This design was run with modified .lib files in place of the original ASAP7 PDK's. Gate delays, capacitances and power were changed (see the excerpt below), so these are not the results of the original ASAP7. The PDK's .lef, .gds and wire RC files are unchanged.

File: src/rtl/fetch_sequencer.sv
// Instruction fetch/execute sequencer for the single-cycle datapath.
// Owns the PC, fetches over a req/ack handshake, and grants one execute cycle per instruction.
module fetch_sequencer #(
  parameter logic [31:0] RESET_PC    = 32'h0000_0000,
  parameter logic [5:0]  HALT_OPCODE = 6'b111111
) (
  input  logic        clk,
  input  logic        reset,
  input  logic        run,
  output logic        imem_req,
  output logic [31:0] imem_addr,
  input  logic        imem_ack,
  input  logic [31:0] imem_rdata,
  output logic [31:0] Instruction,
  output logic [31:0] PC_Plus4,
  output logic        instr_valid,
  input  logic        Jump,
  input  logic [31:0] PC_Jump,
  input  logic        PC_Scr,
  input  logic [31:0] PC_Branch,
  output logic        halted,
  output logic        fault,
  output logic [31:0] retired_count
);

  typedef enum logic [2:0] {
    IDLE,
    FETCH,
    EXECUTE,
    HALT,
    FAULT
  } state_t;

  state_t      state;
  logic [31:0] pc;
  logic [31:0] next_pc;

  // Jump outranks a taken branch when the datapath asserts both.
  always_comb begin
    next_pc = pc + 32'd4;
    if (Jump) begin
      next_pc = PC_Jump;
    end else if (PC_Scr) begin
      next_pc = PC_Branch;
    end
  end

  assign imem_addr = pc;
  assign PC_Plus4  = pc + 32'd4;

  always_ff @(posedge clk) begin
    if (reset) begin
      state         <= IDLE;
      pc            <= RESET_PC;
      Instruction   <= '0;
      imem_req      <= 1'b0;
      instr_valid   <= 1'b0;
      halted        <= 1'b0;
      fault         <= 1'b0;
      retired_count <= '0;
    end else begin
      case (state)
        IDLE: begin
          if (run) begin
            state    <= FETCH;
            imem_req <= 1'b1;
          end
        end

        FETCH: begin
          if (imem_ack) begin
            Instruction <= imem_rdata;
            imem_req    <= 1'b0;
            if (imem_rdata[31:26] == HALT_OPCODE) begin
              state  <= HALT;
              halted <= 1'b1;
            end else begin
              state       <= EXECUTE;
              instr_valid <= 1'b1;
            end
          end
        end

        EXECUTE: begin
          instr_valid   <= 1'b0;
          retired_count <= retired_count + 32'd1;
          if (next_pc[1:0] != 2'b00) begin
            state <= FAULT;
            fault <= 1'b1;
          end else begin
            pc <= next_pc;
            if (run) begin
              state    <= FETCH;
              imem_req <= 1'b1;
            end else begin
              state <= IDLE;
            end
          end
        end

        HALT: begin
          imem_req <= 1'b0;
          halted   <= 1'b1;
        end

        FAULT: begin
          imem_req <= 1'b0;
          fault    <= 1'b1;
        end

        default: begin
          state       <= IDLE;
          imem_req    <= 1'b0;
          instr_valid <= 1'b0;
        end
      endcase
    end
  end

endmodule

File: config.mk
export PLATFORM = asap7
export DESIGN_NAME = fetch_sequencer
export DESIGN_NICKNAME = d
export VERILOG_FILES = /design/src/rtl/fetch_sequencer.sv
export SDC_FILE = /design/constraint.sdc
export NUM_CORES = 1
export LEC_CHECK = 0
export BUFFER_PORTS_ARGS = -buffer_cell BUFx2_ASAP7_75t_R
export CAP_MARGIN = 5
export CORE_MARGIN = 1
export CORE_UTILIZATION = 50
export CORNER = TC
export DETAILED_ROUTE_END_ITERATION = 8
export GPL_TIMING_DRIVEN = 1
export HOLD_SLACK_MARGIN = 10.0
export PLACE_DENSITY_LB_ADDON = 0.12
export SYNTH_ARGS = -nofsm -noshare
export SYNTH_HDL_FRONTEND = slang
export SYNTH_SLANG_ARGS = --single-unit
export TC_NLDM_LIB_FILES = /design/modified/asap7sc7p5t_AO_RVT_TT_nldm_211120.lib /design/modified/asap7sc7p5t_INVBUF_RVT_TT_nldm_220122.lib /design/modified/asap7sc7p5t_OA_RVT_TT_nldm_211120.lib /design/modified/asap7sc7p5t_SIMPLE_RVT_TT_nldm_211120.lib /design/modified/asap7sc7p5t_SEQ_RVT_TT_nldm_220123.lib
File: constraint.sdc
# times in ps, capacitances in fF
create_clock -name clk -period 510 [get_ports clk]
set_clock_uncertainty 20 [all_clocks]
set_input_delay 153 -clock clk [delete_from_list [all_inputs] [get_ports clk]]
set_output_delay 153 -clock clk [all_outputs]
set_load 1 [all_outputs]
File: asap7_excerpts/config.mk
# Some lines of asap7/config.mk
# The design's config.mk overrides what is set with ?=.
export DONT_USE_CELLS          = *x1p*_ASAP7* *xp*_ASAP7*
export DONT_USE_CELLS          += SDF* ICG*
export IO_PLACER_H             ?= M4
export IO_PLACER_V             ?= M5
export MIN_ROUTING_LAYER       ?= M2
export MIN_CLK_ROUTING_LAYER   ?= M4
export MAX_ROUTING_LAYER       ?= M7
File: asap7_excerpts/tech.lef
# Some lines of asap7/lef/asap7_tech_1x_201209.lef
LAYER M1
  TYPE ROUTING ;
  DIRECTION VERTICAL ;
  PITCH 0.036 ;
  WIDTH 0.018 ;
END M1
LAYER M2
  TYPE ROUTING ;
  DIRECTION HORIZONTAL ;
  WIDTH 0.018 ;
  PITCH 0.045 0.036 ;
END M2
LAYER M3
  TYPE ROUTING ;
  DIRECTION VERTICAL ;
  PITCH 0.036 ;
  WIDTH 0.018 ;
END M3
LAYER M4
  TYPE ROUTING ;
  DIRECTION HORIZONTAL ;
  PITCH 0.048 ;
  WIDTH 0.024 ;
END M4
LAYER M5
  TYPE ROUTING ;
  DIRECTION VERTICAL ;
  PITCH 0.048 ;
  WIDTH 0.024 ;
END M5
LAYER M6
  TYPE ROUTING ;
  DIRECTION HORIZONTAL ;
  PITCH 0.064 ;
  WIDTH 0.032 ;
END M6
LAYER M7
  TYPE ROUTING ;
  DIRECTION VERTICAL ;
  PITCH 0.064 ;
  WIDTH 0.032 ;
  TYPE ROUTING ;
  DIRECTION VERTICAL ;
END M7
# Some lines of asap7/lef/asap7sc7p5t_28_R_1x_220121a.lef
SITE asap7sc7p5t
  CLASS CORE ;
  SIZE 0.054 BY 0.270 ;
END asap7sc7p5t
File: asap7_excerpts/setRC.tcl
# Some lines of asap7/setRC.tcl
# kohm/um and fF/um, for estimates until the routed wires are extracted.
set_layer_rc -layer M2 -resistance 4.62311E-02 -capacitance 1.84542E-01
set_layer_rc -layer M3 -resistance 3.63251E-02 -capacitance 1.53955E-01
set_layer_rc -layer M4 -resistance 2.03083E-02 -capacitance 1.89434E-01
set_layer_rc -layer M5 -resistance 1.93005E-02 -capacitance 1.71593E-01
set_layer_rc -layer M6 -resistance 1.18619E-02 -capacitance 1.76146E-01
set_layer_rc -layer M7 -resistance 1.25311E-02 -capacitance 1.47030E-01
set_wire_rc -signal -resistance 3.23151E-02 -capacitance 1.73323E-01
set_wire_rc -clock -resistance 5.13971E-02 -capacitance 1.44549E-01
File: asap7_excerpts/modified/cells.lib
/* modified .lib (not the original values) */
/* An excerpt, not the whole library; the values are the modified ones that the flow read. It holds,
   for a selection of cell families, the type with the most instances after synthesis of the first
   run. Some cells of the worst setup path after layout of the first run are included. Some of that
   path's arcs have their delay table, with only the index points near the path's slews and loads.
   Of an arc's conditions, only those that set its delay on the path are kept. The other tables are
   samples, cut to their first index points. Units and nominal conditions, the same in each file,
   are given once. Other cells, attributes and tables are omitted. */
/* /design/modified/asap7sc7p5t_AO_RVT_TT_nldm_211120.lib (modified) */
library (asap7sc7p5t_AO_RVT_TT_nldm_211120) {
  delay_model : table_lookup;
  capacitive_load_unit (1,ff);
  leakage_power_unit : "1pW";
  time_unit : "1ps";
  voltage_unit : "1V";
  input_threshold_pct_fall : 50;
  input_threshold_pct_rise : 50;
  nom_voltage : 0.7;
  output_threshold_pct_fall : 50;
  output_threshold_pct_rise : 50;
  slew_lower_threshold_pct_fall : 10;
  slew_lower_threshold_pct_rise : 10;
  slew_upper_threshold_pct_fall : 90;
  slew_upper_threshold_pct_rise : 90;
  lu_table_template (delay_template_7x7_x1) {
    variable_1 : input_net_transition;
    variable_2 : total_output_net_capacitance;
  }
  cell (AO21x1_ASAP7_75t_R) {
    area : 0.08748;
    leakage_power () {
      value : 92.2131;
    }
    pin (Y) {
      direction : output;
      function : "(A1 * A2) + (B)";
      timing () {
        related_pin : "A1";
        timing_sense : positive_unate;
        timing_type : combinational;
        cell_rise (delay_template_7x7_x1) {
          index_1 ("5, 10");
          index_2 ("0.72, 1.44, 2.88");
          values ( \
            "15.1456, 18.1183, 23.5201", \
            "16.152, 19.1233, 24.52" \
          );
        }
      }
    }
    pin (A1) {
      direction : input;
      capacitance : 0.483742;
      rise_capacitance : 0.483742;
      fall_capacitance : 0.476307;
    }
    pin (A2) {
      direction : input;
      capacitance : 0.495917;
      rise_capacitance : 0.495917;
      fall_capacitance : 0.495561;
    }
    pin (B) {
      direction : input;
      capacitance : 0.496541;
      rise_capacitance : 0.491124;
      fall_capacitance : 0.496541;
    }
  }
}
/* /design/modified/asap7sc7p5t_INVBUF_RVT_TT_nldm_220122.lib (modified) */
library (asap7sc7p5t_INVBUF_RVT_TT_nldm_211120) {
  lu_table_template (delay_template_7x7_x1) {
    variable_1 : input_net_transition;
    variable_2 : total_output_net_capacitance;
  }
  power_lut_template (power_template_7x7_x1) {
    variable_1 : input_transition_time;
    variable_2 : total_output_net_capacitance;
  }
  cell (BUFx2_ASAP7_75t_R) {
    area : 0.0729;
    leakage_power () {
      value : 94.1339;
    }
    pin (Y) {
      direction : output;
      function : "A";
    }
    pin (A) {
      direction : input;
      capacitance : 0.480851;
      rise_capacitance : 0.480851;
      fall_capacitance : 0.480807;
    }
  }
  cell (BUFx3_ASAP7_75t_R) {
    area : 0.08748;
    pin (Y) {
      direction : output;
      function : "A";
      timing () {
        related_pin : "A";
        timing_sense : positive_unate;
        timing_type : combinational;
        cell_fall (delay_template_7x7_x1) {
          index_1 ("10, 20");
          index_2 ("1.44, 2.88");
          values ( \
            "16.6829, 18.7154", \
            "20.0405, 22.0551" \
          );
        }
      }
    }
    pin (A) {
      direction : input;
      capacitance : 0.566631;
      rise_capacitance : 0.566631;
      fall_capacitance : 0.566609;
    }
  }
  cell (INVx1_ASAP7_75t_R) {
    area : 0.04374;
    leakage_power () {
      value : 34.788;
    }
    pin (Y) {
      direction : output;
      function : "!A";
      timing () {
        related_pin : "A";
        timing_sense : negative_unate;
        timing_type : combinational;
        cell_rise (delay_template_7x7_x1) {
          index_1 ("5, 10");
          index_2 ("0.72, 1.44");
          values ( \
            "5.87108, 8.36506", \
            "7.39446, 9.87351" \
          );
        }
      }
      internal_power () {
        related_pin : "A";
        rise_power (power_template_7x7_x1) {
          index_1 ("5, 10, 20");
          index_2 ("0.72, 1.44, 2.88");
          values ( \
            "0.0826717, 0.0848348, 0.0862961", \
            "0.0790412, 0.0810818, 0.0817068", \
            "0.0777682, 0.0790582, 0.0816224" \
          );
        }
      }
    }
    pin (A) {
      direction : input;
      capacitance : 0.60133;
      rise_capacitance : 0.60133;
      fall_capacitance : 0.601058;
    }
  }
}
/* /design/modified/asap7sc7p5t_OA_RVT_TT_nldm_211120.lib (modified) */
library (asap7sc7p5t_OA_RVT_TT_nldm_211120) {
  lu_table_template (delay_template_7x7_x1) {
    variable_1 : input_net_transition;
    variable_2 : total_output_net_capacitance;
  }
  power_lut_template (power_template_7x7_x1) {
    variable_1 : input_transition_time;
    variable_2 : total_output_net_capacitance;
  }
  cell (OA211x2_ASAP7_75t_R) {
    area : 0.11664;
    leakage_power () {
      value : 91.8987;
    }
    pin (Y) {
      direction : output;
      function : "(A1 * B * C) + (A2 * B * C)";
      timing () {
        related_pin : "A1";
        timing_sense : positive_unate;
        timing_type : combinational;
        cell_rise (delay_template_7x7_x1) {
          index_1 ("5, 10");
          index_2 ("1.44, 2.88, 5.76");
          values ( \
            "29.6961, 34.4221, 42.3126", \
            "31.2866, 36.0185, 43.8997" \
          );
        }
      }
      internal_power () {
        related_pin : "C";
        when : "(!A1 * A2 * B)";
        rise_power (power_template_7x7_x1) {
          index_1 ("5, 10, 20");
          index_2 ("1.44, 2.88");
          values ( \
            "0.116769, 0.120604", \
            "0.115546, 0.119468", \
            "0.114675, 0.118296" \
          );
        }
      }
    }
    pin (A1) {
      direction : input;
      capacitance : 0.473449;
      rise_capacitance : 0.468629;
      fall_capacitance : 0.473449;
    }
    pin (A2) {
      direction : input;
      capacitance : 0.501401;
      rise_capacitance : 0.501151;
      fall_capacitance : 0.501401;
    }
    pin (B) {
      direction : input;
      capacitance : 0.381998;
      rise_capacitance : 0.381998;
      fall_capacitance : 0.375923;
    }
    pin (C) {
      direction : input;
      capacitance : 0.39232;
      rise_capacitance : 0.39232;
      fall_capacitance : 0.38398;
    }
  }
}
/* /design/modified/asap7sc7p5t_SIMPLE_RVT_TT_nldm_211120.lib (modified) */
library (asap7sc7p5t_SIMPLE_RVT_TT_nldm_211120) {
  lu_table_template (delay_template_7x7_x1) {
    variable_1 : input_net_transition;
    variable_2 : total_output_net_capacitance;
  }
  cell (AND2x2_ASAP7_75t_R) {
    area : 0.08748;
    leakage_power () {
      value : 118.331;
    }
    pin (Y) {
      direction : output;
      function : "(A * B)";
      timing () {
        related_pin : "A";
        timing_sense : positive_unate;
        timing_type : combinational;
        cell_rise (delay_template_7x7_x1) {
          index_1 ("5, 10");
          index_2 ("1.44, 2.88");
          values ( \
            "24.1346, 28.585", \
            "25.639, 30.076" \
          );
        }
      }
    }
    pin (A) {
      direction : input;
      capacitance : 0.531659;
      rise_capacitance : 0.531659;
      fall_capacitance : 0.517113;
    }
    pin (B) {
      direction : input;
      capacitance : 0.578954;
      rise_capacitance : 0.578627;
      fall_capacitance : 0.578954;
    }
  }
  cell (NAND2x1_ASAP7_75t_R) {
    area : 0.08748;
    leakage_power () {
      value : 78.4625;
    }
    pin (Y) {
      direction : output;
      function : "(!A) + (!B)";
      timing () {
        related_pin : "A";
        timing_sense : negative_unate;
        timing_type : combinational;
        cell_rise (delay_template_7x7_x1) {
          index_1 ("5, 10");
          index_2 ("0.72, 1.44");
          values ( \
            "8.50922, 10.9399", \
            "9.91585, 12.4263" \
          );
        }
      }
    }
    pin (A) {
      direction : input;
      capacitance : 0.851557;
      rise_capacitance : 0.851557;
      fall_capacitance : 0.820415;
    }
    pin (B) {
      direction : input;
      capacitance : 0.851685;
      rise_capacitance : 0.850405;
      fall_capacitance : 0.851685;
    }
  }
  cell (NOR2x1_ASAP7_75t_R) {
    area : 0.08748;
    leakage_power () {
      value : 45.1345;
    }
    pin (Y) {
      direction : output;
      function : "(!A * !B)";
    }
    pin (A) {
      direction : input;
      capacitance : 1.0314;
      rise_capacitance : 0.992655;
      fall_capacitance : 1.0314;
    }
    pin (B) {
      direction : input;
      capacitance : 1.0477;
      rise_capacitance : 1.0477;
      fall_capacitance : 1.04515;
    }
  }
  cell (NOR3x1_ASAP7_75t_R) {
    area : 0.16038;
    pin (Y) {
      direction : output;
      function : "(!A * !B * !C)";
      timing () {
        related_pin : "A";
        timing_sense : negative_unate;
        timing_type : combinational;
        cell_rise (delay_template_7x7_x1) {
          index_1 ("10, 20, 40");
          index_2 ("0.72, 1.44, 2.88");
          values ( \
            "10.8254, 13.9881, 19.9214", \
            "13.2941, 16.9312, 22.8899", \
            "16.6109, 21.1295, 28.7291" \
          );
        }
      }
    }
    pin (A) {
      direction : input;
      capacitance : 1.35532;
      rise_capacitance : 1.35532;
      fall_capacitance : 1.35214;
    }
    pin (B) {
      direction : input;
      capacitance : 1.31656;
      rise_capacitance : 1.26378;
      fall_capacitance : 1.31656;
    }
    pin (C) {
      direction : input;
      capacitance : 1.27226;
      rise_capacitance : 1.21391;
      fall_capacitance : 1.27226;
    }
  }
  cell (OR3x1_ASAP7_75t_R) {
    area : 0.08748;
    leakage_power () {
      value : 57.2962;
    }
    pin (Y) {
      direction : output;
      function : "(A) + (B) + (C)";
    }
    pin (A) {
      direction : input;
      capacitance : 0.544188;
      rise_capacitance : 0.544188;
      fall_capacitance : 0.542259;
    }
    pin (B) {
      direction : input;
      capacitance : 0.508817;
      rise_capacitance : 0.498404;
      fall_capacitance : 0.508817;
    }
    pin (C) {
      direction : input;
      capacitance : 0.50908;
      rise_capacitance : 0.497695;
      fall_capacitance : 0.50908;
    }
  }
  cell (OR4x1_ASAP7_75t_R) {
    area : 0.10206;
    pin (Y) {
      direction : output;
      function : "(A) + (B) + (C) + (D)";
      timing () {
        related_pin : "B";
        timing_sense : positive_unate;
        timing_type : combinational;
        cell_fall (delay_template_7x7_x1) {
          index_1 ("10, 20, 40");
          index_2 ("2.88, 5.76, 11.52");
          values ( \
            "41.8865, 51.9299, 69.8769", \
            "43.8607, 53.9119, 71.8464", \
            "48.1081, 58.1481, 76.0424" \
          );
        }
      }
    }
    pin (A) {
      direction : input;
      capacitance : 0.548481;
      rise_capacitance : 0.548481;
      fall_capacitance : 0.545098;
    }
    pin (B) {
      direction : input;
      capacitance : 0.507707;
      rise_capacitance : 0.497788;
      fall_capacitance : 0.507707;
    }
    pin (C) {
      direction : input;
      capacitance : 0.503955;
      rise_capacitance : 0.494067;
      fall_capacitance : 0.503955;
    }
    pin (D) {
      direction : input;
      capacitance : 0.521853;
      rise_capacitance : 0.510409;
      fall_capacitance : 0.521853;
    }
  }
  cell (OR5x2_ASAP7_75t_R) {
    area : 0.13122;
    pin (Y) {
      direction : output;
      function : "(A) + (B) + (C) + (D) + (E)";
      timing () {
        related_pin : "D";
        timing_sense : positive_unate;
        timing_type : combinational;
        cell_fall (delay_template_7x7_x1) {
          index_1 ("10, 20, 40");
          index_2 ("1.44, 2.88, 5.76, 11.52");
          values ( \
            "51.067, 55.7948, 63.189, 74.9812", \
            "52.9164, 57.6597, 65.0232, 76.8221", \
            "56.1128, 60.8399, 68.26, 80.0431" \
          );
        }
      }
    }
    pin (A) {
      direction : input;
      capacitance : 0.475737;
      rise_capacitance : 0.475737;
      fall_capacitance : 0.473764;
    }
    pin (B) {
      direction : input;
      capacitance : 0.43192;
      rise_capacitance : 0.42126;
      fall_capacitance : 0.43192;
    }
    pin (C) {
      direction : input;
      capacitance : 0.430223;
      rise_capacitance : 0.419376;
      fall_capacitance : 0.430223;
    }
    pin (D) {
      direction : input;
      capacitance : 0.43162;
      rise_capacitance : 0.420034;
      fall_capacitance : 0.43162;
    }
    pin (E) {
      direction : input;
      capacitance : 0.465698;
      rise_capacitance : 0.453287;
      fall_capacitance : 0.465698;
    }
  }
  cell (XNOR2x2_ASAP7_75t_R) {
    area : 0.16038;
    leakage_power () {
      value : 234.172;
    }
    pin (Y) {
      direction : output;
      function : "(A * B) + (!A * !B)";
      timing () {
        related_pin : "B";
        timing_sense : negative_unate;
        timing_type : combinational;
        when : "!A";
        cell_fall (delay_template_7x7_x1) {
          index_1 ("10, 20, 40");
          index_2 ("1.44, 2.88, 5.76");
          values ( \
            "47.7216, 52.573, 60.5415", \
            "51.2392, 56.1232, 64.0811", \
            "56.4968, 61.3744, 69.3258" \
          );
        }
      }
    }
    pin (A) {
      direction : input;
      capacitance : 0.778124;
      rise_capacitance : 0.774714;
      fall_capacitance : 0.778124;
    }
    pin (B) {
      direction : input;
      capacitance : 0.752278;
      rise_capacitance : 0.752278;
      fall_capacitance : 0.668616;
    }
  }
}
/* /design/modified/asap7sc7p5t_SEQ_RVT_TT_nldm_220123.lib (modified) */
library (asap7sc7p5t_SEQ_RVT_TT_nldm_220123) {
  lu_table_template (delay_template_7x7) {
    variable_1 : input_net_transition;
    variable_2 : total_output_net_capacitance;
  }
  power_lut_template (passive_power_template_7x1) {
    variable_1 : input_transition_time;
  }
  cell (DFFHQNx1_ASAP7_75t_R) {
    area : 0.2916;
    leakage_power () {
      value : 119.463;
    }
    pin (QN) {
      direction : output;
      function : "IQN";
      timing () {
        related_pin : "CLK";
        timing_sense : non_unate;
        timing_type : rising_edge;
        cell_fall (delay_template_7x7) {
          index_1 ("20, 40");
          index_2 ("0.72, 1.44");
          values ( \
            "60.9921, 67.3237", \
            "67.8136, 74.1354" \
          );
        }
      }
    }
    pin (CLK) {
      direction : input;
      capacitance : 0.398778;
      rise_capacitance : 0.398552;
      fall_capacitance : 0.398778;
      internal_power () {
        when : "(!D * !QN)";
        fall_power (passive_power_template_7x1) {
          index_1 ("5, 10");
          values ( \
            "0.344302, 0.342243" \
          );
        }
      }
    }
    pin (D) {
      direction : input;
      capacitance : 0.46941;
      rise_capacitance : 0.46941;
      fall_capacitance : 0.466793;
    }
    ff (IQN,IQNN) {
      clocked_on : "CLK";
      next_state : "!D";
    }
  }
}
(results with the modified .lib)
---- Use of the excerpt's cells after synthesis of the first run ----
instances and area
  cell type                      number  area of all instances (um2)
  INVx1                          113     4.943
  DFFHQNx1                       103     30.035
  OA211x2                        59      6.882
  NAND2x1                        56      4.899
  OR3x1                          49      4.287
  BUFx2                          49      3.572
  AO21x1                         33      2.887
  AND2x2                         29      2.537
  OR4x1                          25      2.552
  NOR2x1                         22      1.925
  XNOR2x2                        19      3.047
  NOR3x1                         6       0.962
  BUFx3                          5       0.437
  types not in the excerpt (25)  169     20.645
  all cells                      737     89.609

---- Cell delays on the worst setup path of the routed design of the first run ----
With extracted wires. A load is pins plus wire; the timer also models wire resistance, so a delay can differ from the table's value at that load.
start of the path
  path kind ............................... reg-to-output
  launch clock arrival .................... 57.4 ps
arc by arc
  cell type  arc        edge in and out  input wire delay (ps)  input transition (ps)  output load (fF)  cell delay (ps)
  DFFHQNx1   CLK to QN  rise to fall     0.0                    24.1                   1.40              68.3
  OR5x2      D to Y     fall to fall     0.1                    29.6                   5.66              65.6
  OR4x1      B to Y     fall to fall     1.7                    34.2                   4.26              51.4
  NOR3x1     A to Y     fall to rise     0.6                    36.3                   1.38              20.0
  XNOR2x2    B to Y     rise to fall     0.1                    26.4                   0.68              50.3
  BUFx3      A to Y     fall to fall     0.1                    13.9                   1.16              17.6
at the end point
  arrival time ............................ 333.1 ps
  data required time ...................... 337.0 ps
  path slack .............................. 3.9 ps

(results with the modified .lib)
==> flow_summary.json, run 1 <==
{
  "clock_tree_from_tritoncts": "done",
  "chipHeight_um": 15.4,
  "cts_buffers": 9,
  "cellInternalPower_uw": 229,
  "critPathMaxStageDelay_ps": 68,
  "top_level_ports": 234,
  "m2_length_um": 791,
  "htree_num_levels": 3,
  "yosys_warnings": 1,
  "post_route_cells_drive_above_1_share": 0.484,
  "fmaxAchievable_mhz": 1980,
  "starting_density_of_the_core": 0.508,
  "first_pass_iters": 4,
  "sink_count": 103,
  "final_hold_viol_count": 0,
  "detail_route.iter0.violations": 212,
  "grt_pass1_vias": 7253,
  "clk_latency_ps": 59,
  "final_std_cells_w_o_fill": 1071,
  "crit_required_ps": 337,
  "max-clock-path-buffers": 2,
  "wirelength_mm": 2.28,
  "p_leak_uw": 0.0737,
  "dp_cells": 1028,
  "m3RoutedLength_mm": 1.07,
  "final_nets": 1070,
  "post-route-period-util": 0.992,
  "global_route.usage.total": 0.116,
  "wl_m4_um": 271,
  "hold_path_class": "reg -> reg",
  "crit_arrival_ps": 333,
  "cp-start-kind": "flip-flop",
  "path_cells": "OR5x2, OR4x1, NOR3x1, XNOR2x2, BUFx3",
  "groute.layer.m4.usage": 0.0441,
  "tns_ps": 0,
  "postSynthCellCount": 737,
  "outcome": "complete, no violations",
  "grt_start_max_net_pins": 65,
  "synth.cell_area_um2": 89.6,
  "synth.lib_cells_used.distinct": 38,
  "max_cap_violations": 0,
  "power.net_switching_uw": 118,
  "clockRootBuffer": "BUFx4_ASAP7_75t_R",
  "synthToLayoutAreaGrowth_pct": 23.7,
  "power_frac_seq": 0.453,
  "detail_route.drc_violations": 0,
  "use_m3": 0.227,
  "worst_ir_drop_vdd_v": 0.00114,
  "share_clk_of_total_power": 0.329,
  "core_area_um2": 176,
  "sw_frac_of_total": 0.340,
  "grt_overflow": 0,
  "relSlewSlack": 0.525,
  "design.die.area_um2": 237,
  "rsz_0062_raised_after_global_routing": "yes",
  "path_max_fanout": 6,
  "setup_viol_count_final": 0,
  "report.final.slew_viol_count": 0,
  "syn_nets": 839,
  "grt_pass1_wl_mm": 3.49,
  "critical-path-slowest-cell": "DFFHQNx1_ASAP7_75t_R",
  "viasPerCell": 7.15,
  "sequential_element_share_of_the_synthesized_area": 0.335,
  "timing_worst_slew_pin_value_ps": 152,
  "wl_per_cell_um": 2.13,
  "insertedDiodeCount": 0,
  "power.density_cell_area_mw_per_mm2": 3140,
  "die_w_um": 15.4,
  "comb_power_share": 0.218,
  "gp_congestion": 0.578,
  "worst_setup_hold_path_clk_slew_ps": 24,
  "timing.critical_path.to_type": "output port",
  "place_hpwl_mm": 1.75,
  "grt_most_used_layer": "M2",
  "finalCoreUtilization": 0.628,
  "vias": 7661,
  "total_power_uw": 348,
  "timing.final.crit_period_ps": 506,
  "grt_util_m2": 0.244,
  "path_class": "reg -> out",
  "postRouteAntennaNets": 0,
  "synth_seq_cells": 103,
  "portBuffers": 233,
  "cts_hold_buf": 0,
  "placementRows": 49,
  "synth.avg_cell_area_um2": 0.122,
  "hold_ws_ps": 39.5
}
[registers in the layout (all words and copies together), names as in the netlist]
| name | count |
|---|---|
| halted | 1 |
| imem_req | 1 |
| instr_valid | 1 |
| state | 3 |
| fault | 1 |
| Instruction | 32 |
| retired_count | 32 |
| imem_addr | 32 |
[routing by layer]
layer  share of wire  vias to the layer above
M2              0.35                     4000
M4              0.12                      140
M7                 0                        -
M3              0.47                      540
M6                 0                        0
M1                 -                     2981
M5             0.064                        0
[through the flow]
| step | setup slack, ps | area, µm² |
|---|---|---|
| 2_1_floorplan | 59.3 | 89.6 |
| 5_1_grt | -4.49 | 111 |
| 4_1_cts | -0.197 | 110 |
| 3_3_place_gp | 43.4 | 107 |
| 6_report | 3.87 | 111 |
| 3_5_place_dp | 38.9 | 107 |
[kinds of logic after synthesis]
| group | synth area share |
|---|---|
| and+or+nand+nor | 0.257 |
| AOI/OAI and AO/OA | 0.260 |
| buffers and inverters | 0.106 |
| DFF | 0.335 |
| xor gates and xnor gates | 0.0417 |
[worst max-delay path: cells and delay by family (launching register included)]
kind / cells / cell delay (ps)
XOR/XNOR: 1 / 50
buffers and inverters: 1 / 18
flip-flops: 1 / 68
AND/OR/NAND/NOR: 3 / 137
[final cells by class]
class	instances	area (µm²)
sequential	103	30.0
timing repair buffer	278	21.2
clock inverter	5	0.335
fill	990	65.6
multi-input combinational	463	50.1
clock buffer	11	1.31
inverter	113	4.96
tap	98	2.86
[cell usage after synthesis]
cell type | number | area, µm²
AO221x1_ASAP7_75t_R | 7 | 1.02
XNOR2x2_ASAP7_75t_R | 19 | 3.05
OR2x4_ASAP7_75t_R | 1 | 0.117
OA21x2_ASAP7_75t_R | 19 | 1.94
XOR2x2_ASAP7_75t_R | 1 | 0.160
XNOR2x1_ASAP7_75t_R | 3 | 0.525
NOR2x1_ASAP7_75t_R | 22 | 1.92
OA221x2_ASAP7_75t_R | 1 | 0.233
AOI22x1_ASAP7_75t_R | 5 | 0.729
AND4x1_ASAP7_75t_R | 1 | 0.102
AND3x2_ASAP7_75t_R | 4 | 0.408
OA211x2_ASAP7_75t_R | 59 | 6.88
AO222x2_ASAP7_75t_R | 2 | 0.350
NAND2x1_ASAP7_75t_R | 56 | 4.90
DFFHQNx1_ASAP7_75t_R | 103 | 30.0
INVx1_ASAP7_75t_R | 113 | 4.94
OR2x2_ASAP7_75t_R | 26 | 2.27
OR3x1_ASAP7_75t_R | 49 | 4.29
BUFx3_ASAP7_75t_R | 5 | 0.437
BUFx2_ASAP7_75t_R | 49 | 3.57
AOI21x1_ASAP7_75t_R | 12 | 1.40
AO22x1_ASAP7_75t_R | 4 | 0.525
AOI221x1_ASAP7_75t_R | 6 | 1.22
OA31x2_ASAP7_75t_R | 5 | 1.09
OA22x2_ASAP7_75t_R | 1 | 0.146
OR4x1_ASAP7_75t_R | 25 | 2.55
OR5x1_ASAP7_75t_R | 11 | 1.28
BUFx6f_ASAP7_75t_R | 3 | 0.437
AO21x1_ASAP7_75t_R | 33 | 2.89
AO32x1_ASAP7_75t_R | 4 | 0.467
NOR3x1_ASAP7_75t_R | 6 | 0.962
AO31x2_ASAP7_75t_R | 4 | 0.933
AND5x1_ASAP7_75t_R | 2 | 0.233
AOI211x1_ASAP7_75t_R | 1 | 0.175
AND2x2_ASAP7_75t_R | 29 | 2.54
OAI21x1_ASAP7_75t_R | 28 | 3.27
BUFx4f_ASAP7_75t_R | 1 | 0.117
AND3x1_ASAP7_75t_R | 17 | 1.49
[timing repair]
item	4_1_cts	5_1_grt
pin swaps	4	10
setup buffers	16	11
endpoints found under the setup margin	20	13
resized for setup	6	2
[placed cells by master, fill, tap and decap left out, types with 2 or more instances in the layout]
cell,instances
OR5x1_ASAP7_75t_R,10
OR4x1_ASAP7_75t_R,25
AO21x1_ASAP7_75t_R,33
INVx2_ASAP7_75t_R,5
XNOR2x1_ASAP7_75t_R,3
OAI21x1_ASAP7_75t_R,28
OA211x2_ASAP7_75t_R,59
XNOR2x2_ASAP7_75t_R,19
AOI21x1_ASAP7_75t_R,12
OR3x2_ASAP7_75t_R,3
OR2x2_ASAP7_75t_R,26
AO22x1_ASAP7_75t_R,4
AOI221x1_ASAP7_75t_R,6
BUFx3_ASAP7_75t_R,42
AND5x1_ASAP7_75t_R,2
OA21x2_ASAP7_75t_R,19
NOR3x1_ASAP7_75t_R,6
OR3x1_ASAP7_75t_R,46
NAND2x1_ASAP7_75t_R,56
INVx1_ASAP7_75t_R,112
BUFx6f_ASAP7_75t_R,5
DFFHQNx1_ASAP7_75t_R,102
AO221x1_ASAP7_75t_R,7
OA31x2_ASAP7_75t_R,5
AOI22x1_ASAP7_75t_R,5
BUFx2_ASAP7_75t_R,232
AO222x2_ASAP7_75t_R,2
BUFx4_ASAP7_75t_R,9
AO31x2_ASAP7_75t_R,4
NOR2x1_ASAP7_75t_R,22
AO32x1_ASAP7_75t_R,4
AND2x2_ASAP7_75t_R,29
AND3x1_ASAP7_75t_R,17
AND3x2_ASAP7_75t_R,4
[path summary, 6_finish.rpt]
path,startpoint,to,slack (ps),depth (start not counted)
worst max-delay path,imem_addr[5]$_SDFFE_PP0P_,PC_Plus4[28],4,5
worst max register to register,retired_count[2]$_SDFFE_PP0P_,retired_count[21]$_SDFFE_PP0P_,129,5
worst min register to register,halted$_SDFFE_PP0P_,halted$_SDFFE_PP0P_,40,1
worst min-delay path,halted$_SDFFE_PP0P_,halted$_SDFFE_PP0P_,40,1
[power groups by stage]
stage	Clock [µW]	Sequential [µW]	Combinational (µW)
floorplan	0	163	47.2
global placement	0	164	73.2
detailed placement	0	164	73.9
CTS	116	157	75.6
global route	122	158	80.2
finish	114	157	75.9
Note: power is estimated with default switching activity, not from simulation.
==> run 2: changes to the inputs <==
Settings changed: ABC_AREA set to 1, ABC_CLOCK_PERIOD_IN_PS set to 510.
(results with the modified .lib)
==> flow_summary.json, run 2 <==
{
  "outcome": "complete, no violations",
  "setup_viol_count_final": 0,
  "chipHeight_um": 16.4,
  "fill_cell_instance_count_of_the_final_layout": 1212,
  "finalCoreUtilization": 0.608,
  "hold_path_class": "reg -> reg",
  "htree_num_levels": 3,
  "timing.final.crit_period_ps": 494,
  "starting_density_of_the_core": 0.506,
  "path_cells": "NOR2x1, NAND2x1, INVx1, NAND3x1, INVx1, NAND2x1, AND2x2, BUFx2",
  "grt_start_max_net_pins": 51,
  "m3RoutedLength_mm": 1.06,
  "relSlewSlack": 0.515,
  "netlist_top_cells_count": "INVx1_ASAP7_75t_R (160), NAND2x1_ASAP7_75t_R (150), DFFHQNx1_ASAP7_75t_R (103)",
  "post-route-period-util": 0.968,
  "proportion_of_synthesized_flip_flops_having_asynchronous_set_or_reset": 0,
  "clockRootBuffer": "BUFx4_ASAP7_75t_R",
  "synth.lib_cells_used.distinct": 28,
  "wl_per_cell_um": 1.91,
  "yosys_warnings": 1,
  "postSynthCellCount": 915,
  "wirelength_mm": 2.38,
  "clock_tree_from_tritoncts": "done",
  "timing.critical_path.to_type": "output port",
  "synth.cell_area_um2": 104,
  "insertedDiodeCount": 0,
  "cp-start-kind": "flip-flop",
  "placementRows": 53,
  "max-clock-path-buffers": 2,
  "synthToLayoutAreaGrowth_pct": 20.1,
  "gp_congestion": 0.583,
  "final_cell_mix": "BUFx2_ASAP7_75t_R (234), INVx1_ASAP7_75t_R (160), NAND2x1_ASAP7_75t_R (150), DFFHQNx1_ASAP7_75t_R (102), OA21x2_ASAP7_75t_R (89)",
  "place_hpwl_mm": 1.88,
  "worst_setup_hold_path_clk_slew_ps": 29,
  "portBuffers": 233,
  "path_class": "reg -> out",
  "p_leak_uw": 0.0771,
  "critical-path-slowest-cell": "DFFHQNx1_ASAP7_75t_R",
  "worst_ir_drop_vdd_v": 0.00157,
  "tns_ps": 0,
  "ys.flop_type": "DFFHQNx1_ASAP7_75t_R",
  "design.die.area_um2": 270,
  "dpl-instance-area_um2": 122,
  "post_route_cells_drive_above_1_share": 0.356,
  "postRouteAntennaNets": 0,
  "vias": 8080,
  "crit_required_ps": 337,
  "yosys.area.top_type_share": 0.289,
  "path_max_fanout": 5,
  "sink_count": 103,
  "core_area_um2": 206,
  "synthDominantAreaCellType": "DFFHQNx1_ASAP7_75t_R",
  "sequential_element_share_of_the_synthesized_area": 0.289,
  "wl_m4_um": 310,
  "detail_route.drc_violations": 0,
  "buf_inv_on_cp": 3,
  "detail_route.iter0.violations": 88,
  "cts_buffers": 9,
  "global_route.usage.total": 0.108,
  "syn_nets": 1017,
  "viasPerCell": 6.48,
  "top_level_ports": 234,
  "max_cap_violations": 0,
  "rsz_0062_raised_after_global_routing": "no",
  "post-route-cell-area_um2": 125,
  "die_w_um": 16.4,
  "m2_length_um": 894,
  "hold_ws_ps": 39.1,
  "family_with_the_most_delay_on_the_worst_path": "simple AND/OR/NAND/NOR gates",
  "first_pass_iters": 4,
  "synth.avg_cell_area_um2": 0.114,
  "grt_pass1_wl_mm": 3.73,
  "final_hold_viol_count": 0,
  "synth_seq_cells": 103,
  "fmaxAchievable_mhz": 2030,
  "crit_arrival_ps": 321,
  "clk_latency_ps": 63,
  "report.final.slew_viol_count": 0,
  "layout_commonest_cell": "BUFx2_ASAP7_75t_R",
  "grt_overflow": 0,
  "most_frequent_cell_after_synthesis": "INVx1_ASAP7_75t_R",
  "grt_pass1_vias": 7833,
  "ys_top_cells_by_area": "DFFHQNx1_ASAP7_75t_R (29%), NAND2x1_ASAP7_75t_R (13%), OA21x2_ASAP7_75t_R (8.7%)",
  "power.density_cell_area_mw_per_mm2": 2870,
  "timing_worst_slew_pin_value_ps": 155,
  "final_nets": 1238,
  "critPathMaxStageDelay_ps": 90
}
[run 2: cell families after synthesis]
group / Yosys count / synth area share
buffers and inverters: 210 / 0.104
flip-flops: 103 / 0.289
AO/OA/AOI/OAI: 257 / 0.260
AND/OR/NAND/NOR: 328 / 0.320
XOR/XNOR: 17 / 0.0266
[run 2: timing repair]
action                     CTS  global route
resized for setup            0             1
setup endpoints to repair    2             5
pin swaps                    0             2
hold buffers                 0             0
setup buffers                2            10
[run 2: final timing paths]
check,start,slack [ps],cells past startpoint,to
max reg2reg,state[2]$_SDFFE_PP0P_,152,7,imem_addr[18]$_SDFFE_PP0P_
min,imem_req$_SDFFE_PP0P_,39,1,imem_req$_SDFFE_PP0P_
min reg2reg,imem_req$_SDFFE_PP0P_,39,1,imem_req$_SDFFE_PP0P_
max,imem_addr[11]$_SDFFE_PP0P_,16,8,PC_Plus4[22]
[run 2: cell type report]
type	count	area, µm²	area share
Multi-Input combinational cell	602	63.1	0.505
Sequential cell	103	30.0	0.241
Timing Repair Buffer	258	19.5	0.156
Inverter	162	7.12	0.0570
Tap cell	106	3.09	0.0248
Clock inverter	6	1.05	0.00841
Clock buffer	10	0.991	0.00794
[run 2: report_power, final]
group,switching (µW),internal (µW),total (µW)
combinational,46.4,36.8,83.2
sequential,5.70,151,157
clock,84.3,34.3,119
[run 2: worst register-to-register path, stage delays in order (launching register included)]
cell	delay [ps]
DFFHQNx1_ASAP7_75t_R	82
NAND2x1_ASAP7_75t_R	27
OR2x2_ASAP7_75t_R	56
INVx1_ASAP7_75t_R	25
NAND2x1_ASAP7_75t_R	54
BUFx6f_ASAP7_75t_R	46
AOI21x1_ASAP7_75t_R	22
AOI21x1_ASAP7_75t_R	13
[run 2: metrics by stage]
step	power [µW]	worst slack (ps)	std cells
6_report	359	16.3	1247
3_5_place_dp	246	69.7	1219
5_1_grt	375	0.433	1247
4_1_cts	363	0.479	1237
2_1_floorplan	218	99.6	915
3_3_place_gp	246	76.6	1219
[run 2: metal layers]
layer	track usage	vias up	share of wire
M7	0	-	0
M6	0	0	0
M5	0.0314	2	0.047
M4	0.0569	124	0.13
M3	0.203	465	0.45
M2	0.239	4168	0.38
M1	-	3321	-
==> run 3: changes to the inputs <==
Settings changed: CORE_UTILIZATION 50 to 54.
(results with the modified .lib)
==> flow_summary.json, run 3 (same netlist as run 2, synthesis figures left out) <==
{
  "first_pass_iters": 4,
  "outcome": "complete, no violations",
  "detail_route.drc_violations": 0,
  "post-place-ws_ps": 72.2,
  "cp-start-kind": "flip-flop",
  "synthToLayoutAreaGrowth_pct": 19.1,
  "cts_buffers": 9,
  "relSlewSlack": 0.557,
  "timing.rr.start": "state[2]$_SDFFE_PP0P_",
  "final_hold_viol_count": 0,
  "wl_per_cell_um": 1.87,
  "portBuffers": 233,
  "report.final.slew_viol_count": 0,
  "post_route_cells_drive_above_1_share": 0.352,
  "final_nets": 1229,
  "final_cell_mix": "BUFx2_ASAP7_75t_R (233), INVx1_ASAP7_75t_R (160), NAND2x1_ASAP7_75t_R (150), DFFHQNx1_ASAP7_75t_R (101), OA21x2_ASAP7_75t_R (89)",
  "core_area_um2": 190,
  "global_route.usage.total": 0.113,
  "final_critical_path_setup_slack_ps": 16.2,
  "grt_overflow": 0,
  "grt_pass1_wl_mm": 3.67,
  "starting_density_of_the_core": 0.546,
  "design.die.area_um2": 252,
  "hold_path_class": "reg -> reg",
  "postRouteAntennaNets": 0,
  "ff_to_ff_path_depth": 9,
  "crit_required_ps": 337,
  "clk_latency_ps": 61,
  "worst_setup_hold_path_clk_slew_ps": 28,
  "timing.final.crit_period_ps": 494,
  "sink_count": 103,
  "max_cap_violations": 0,
  "clock_tree_from_tritoncts": "done",
  "timing.critical_path.to_type": "output port",
  "multi_input_gate_area_um2": 63.1,
  "fmaxAchievable_mhz": 2030,
  "post-route-cell-area_um2": 124,
  "vias": 8160,
  "top_level_ports": 234,
  "worst_ir_drop_vdd_v": 0.00132,
  "grt_pass1_vias": 7852,
  "viasPerCell": 6.61,
  "worstSetupEndpoint": "PC_Plus4[22]",
  "m2_length_um": 853,
  "sequential_cell_area_um2": 30.1,
  "die_w_um": 15.9,
  "register_to_register_setup_slack_ps": 154,
  "chipHeight_um": 15.9,
  "cts_hold_buf": 0,
  "power.density_cell_area_mw_per_mm2": 2940,
  "crit_arrival_ps": 321,
  "detail_route.iter0.violations": 98,
  "path_max_fanout": 5,
  "dpl-instance-area_um2": 121,
  "finalCoreUtilization": 0.651,
  "rsz_0062_raised_after_global_routing": "no",
  "timing_worst_slew_pin_value_ps": 142,
  "post-route-period-util": 0.968,
  "r2r-end": "imem_addr[6]$_SDFFE_PP0P_",
  "m3RoutedLength_mm": 1.00,
  "fill_cell_instance_count_of_the_final_layout": 1168,
  "layout_commonest_cell": "BUFx2_ASAP7_75t_R",
  "htree_num_levels": 3,
  "path_class": "reg -> out",
  "setup_viol_count_final": 0,
  "max-clock-path-buffers": 2,
  "gp_congestion": 0.574,
  "place_hpwl_mm": 1.81,
  "crit_start": "imem_addr[4]$_SDFFE_PP0P_",
  "placementRows": 51,
  "wirelength_mm": 2.30,
  "grt_start_max_net_pins": 59,
  "wl_m4_um": 321,
  "p_leak_uw": 0.0759,
  "tns_ps": 0,
  "insertedDiodeCount": 0,
  "clockRootBuffer": "BUFx4_ASAP7_75t_R"
}
[run 3: changes by cell type in the layout (fill, tap and decap cells not counted), sizes merged]
cell and change:
INV +1, BUF -9, CKINVDC -1
[run 3: metrics by stage]
step / cells / total power, µW / hold WS (ps)
2_1_floorplan: 915 / 218 / 37.4
3_3_place_gp: 1213 / 246 / 39.5
3_5_place_dp: 1213 / 246 / 39.3
4_1_cts: 1229 / 366 / 39.2
5_1_grt: 1234 / 377 / 40.5
6_report: 1234 / 364 / 39.1
[run 3: worst min path at each step]
stage	from	endpoint	slack [ps]	cells after the start
final	halted$_SDFFE_PP0P_	halted$_SDFFE_PP0P_	39	1
after CTS	imem_req$_SDFFE_PP0P_	imem_req$_SDFFE_PP0P_	39	1
after floorplan	imem_req$_SDFFE_PP0P_	imem_req$_SDFFE_PP0P_	37	1
after global placement	imem_req$_SDFFE_PP0P_	imem_req$_SDFFE_PP0P_	40	1
after global routing	imem_req$_SDFFE_PP0P_	imem_req$_SDFFE_PP0P_	41	1
after detailed placement	instr_valid$_SDFFE_PP0P_	instr_valid$_SDFFE_PP0P_	39	1
[run 3: critical path, cell delays in order, from the launching register on]
cell	delay (ps)
DFFHQNx1_ASAP7_75t_R	88
NOR2x2_ASAP7_75t_R	29
NAND2x2_ASAP7_75t_R	14
NOR2x2_ASAP7_75t_R	22
NAND3x1_ASAP7_75t_R	26
INVx1_ASAP7_75t_R	18
NAND2x1_ASAP7_75t_R	17
AND2x2_ASAP7_75t_R	27
BUFx2_ASAP7_75t_R	17
[run 3: report_power, final]
| part | internal [µW] | switching [µW] | total (µW) |
|---|---|---|---|
| combinational | 36.2 | 46.2 | 82.5 |
| clock | 42.6 | 81.2 | 124 |
| sequential | 152 | 5.73 | 157 |
[run 3: cell type report]
type	count	share of cell area
clock inverters	6	0.00624
flip-flops and latches	103	0.243
clock buffers	10	0.0100
repair buffers	249	0.150
well taps	102	0.0240
multi-input cells	602	0.510
inverters	162	0.0575
[run 3: metal layers]
metal,track usage,part of all wire,vias to the layer above
M7,0,0,-
M6,0,0,0
M5,0.0344,0.054,2
M4,0.0618,0.14,124
M3,0.208,0.44,478
M2,0.251,0.37,4253
M1,-,-,3303
[run 3: what timing repair did]
| item | in CTS | in global routing |
|---|---|---|
| setup endpoints to repair | 0 | 5 |
| resized for setup | 0 | 2 |
| setup buffers | 0 | 5 |
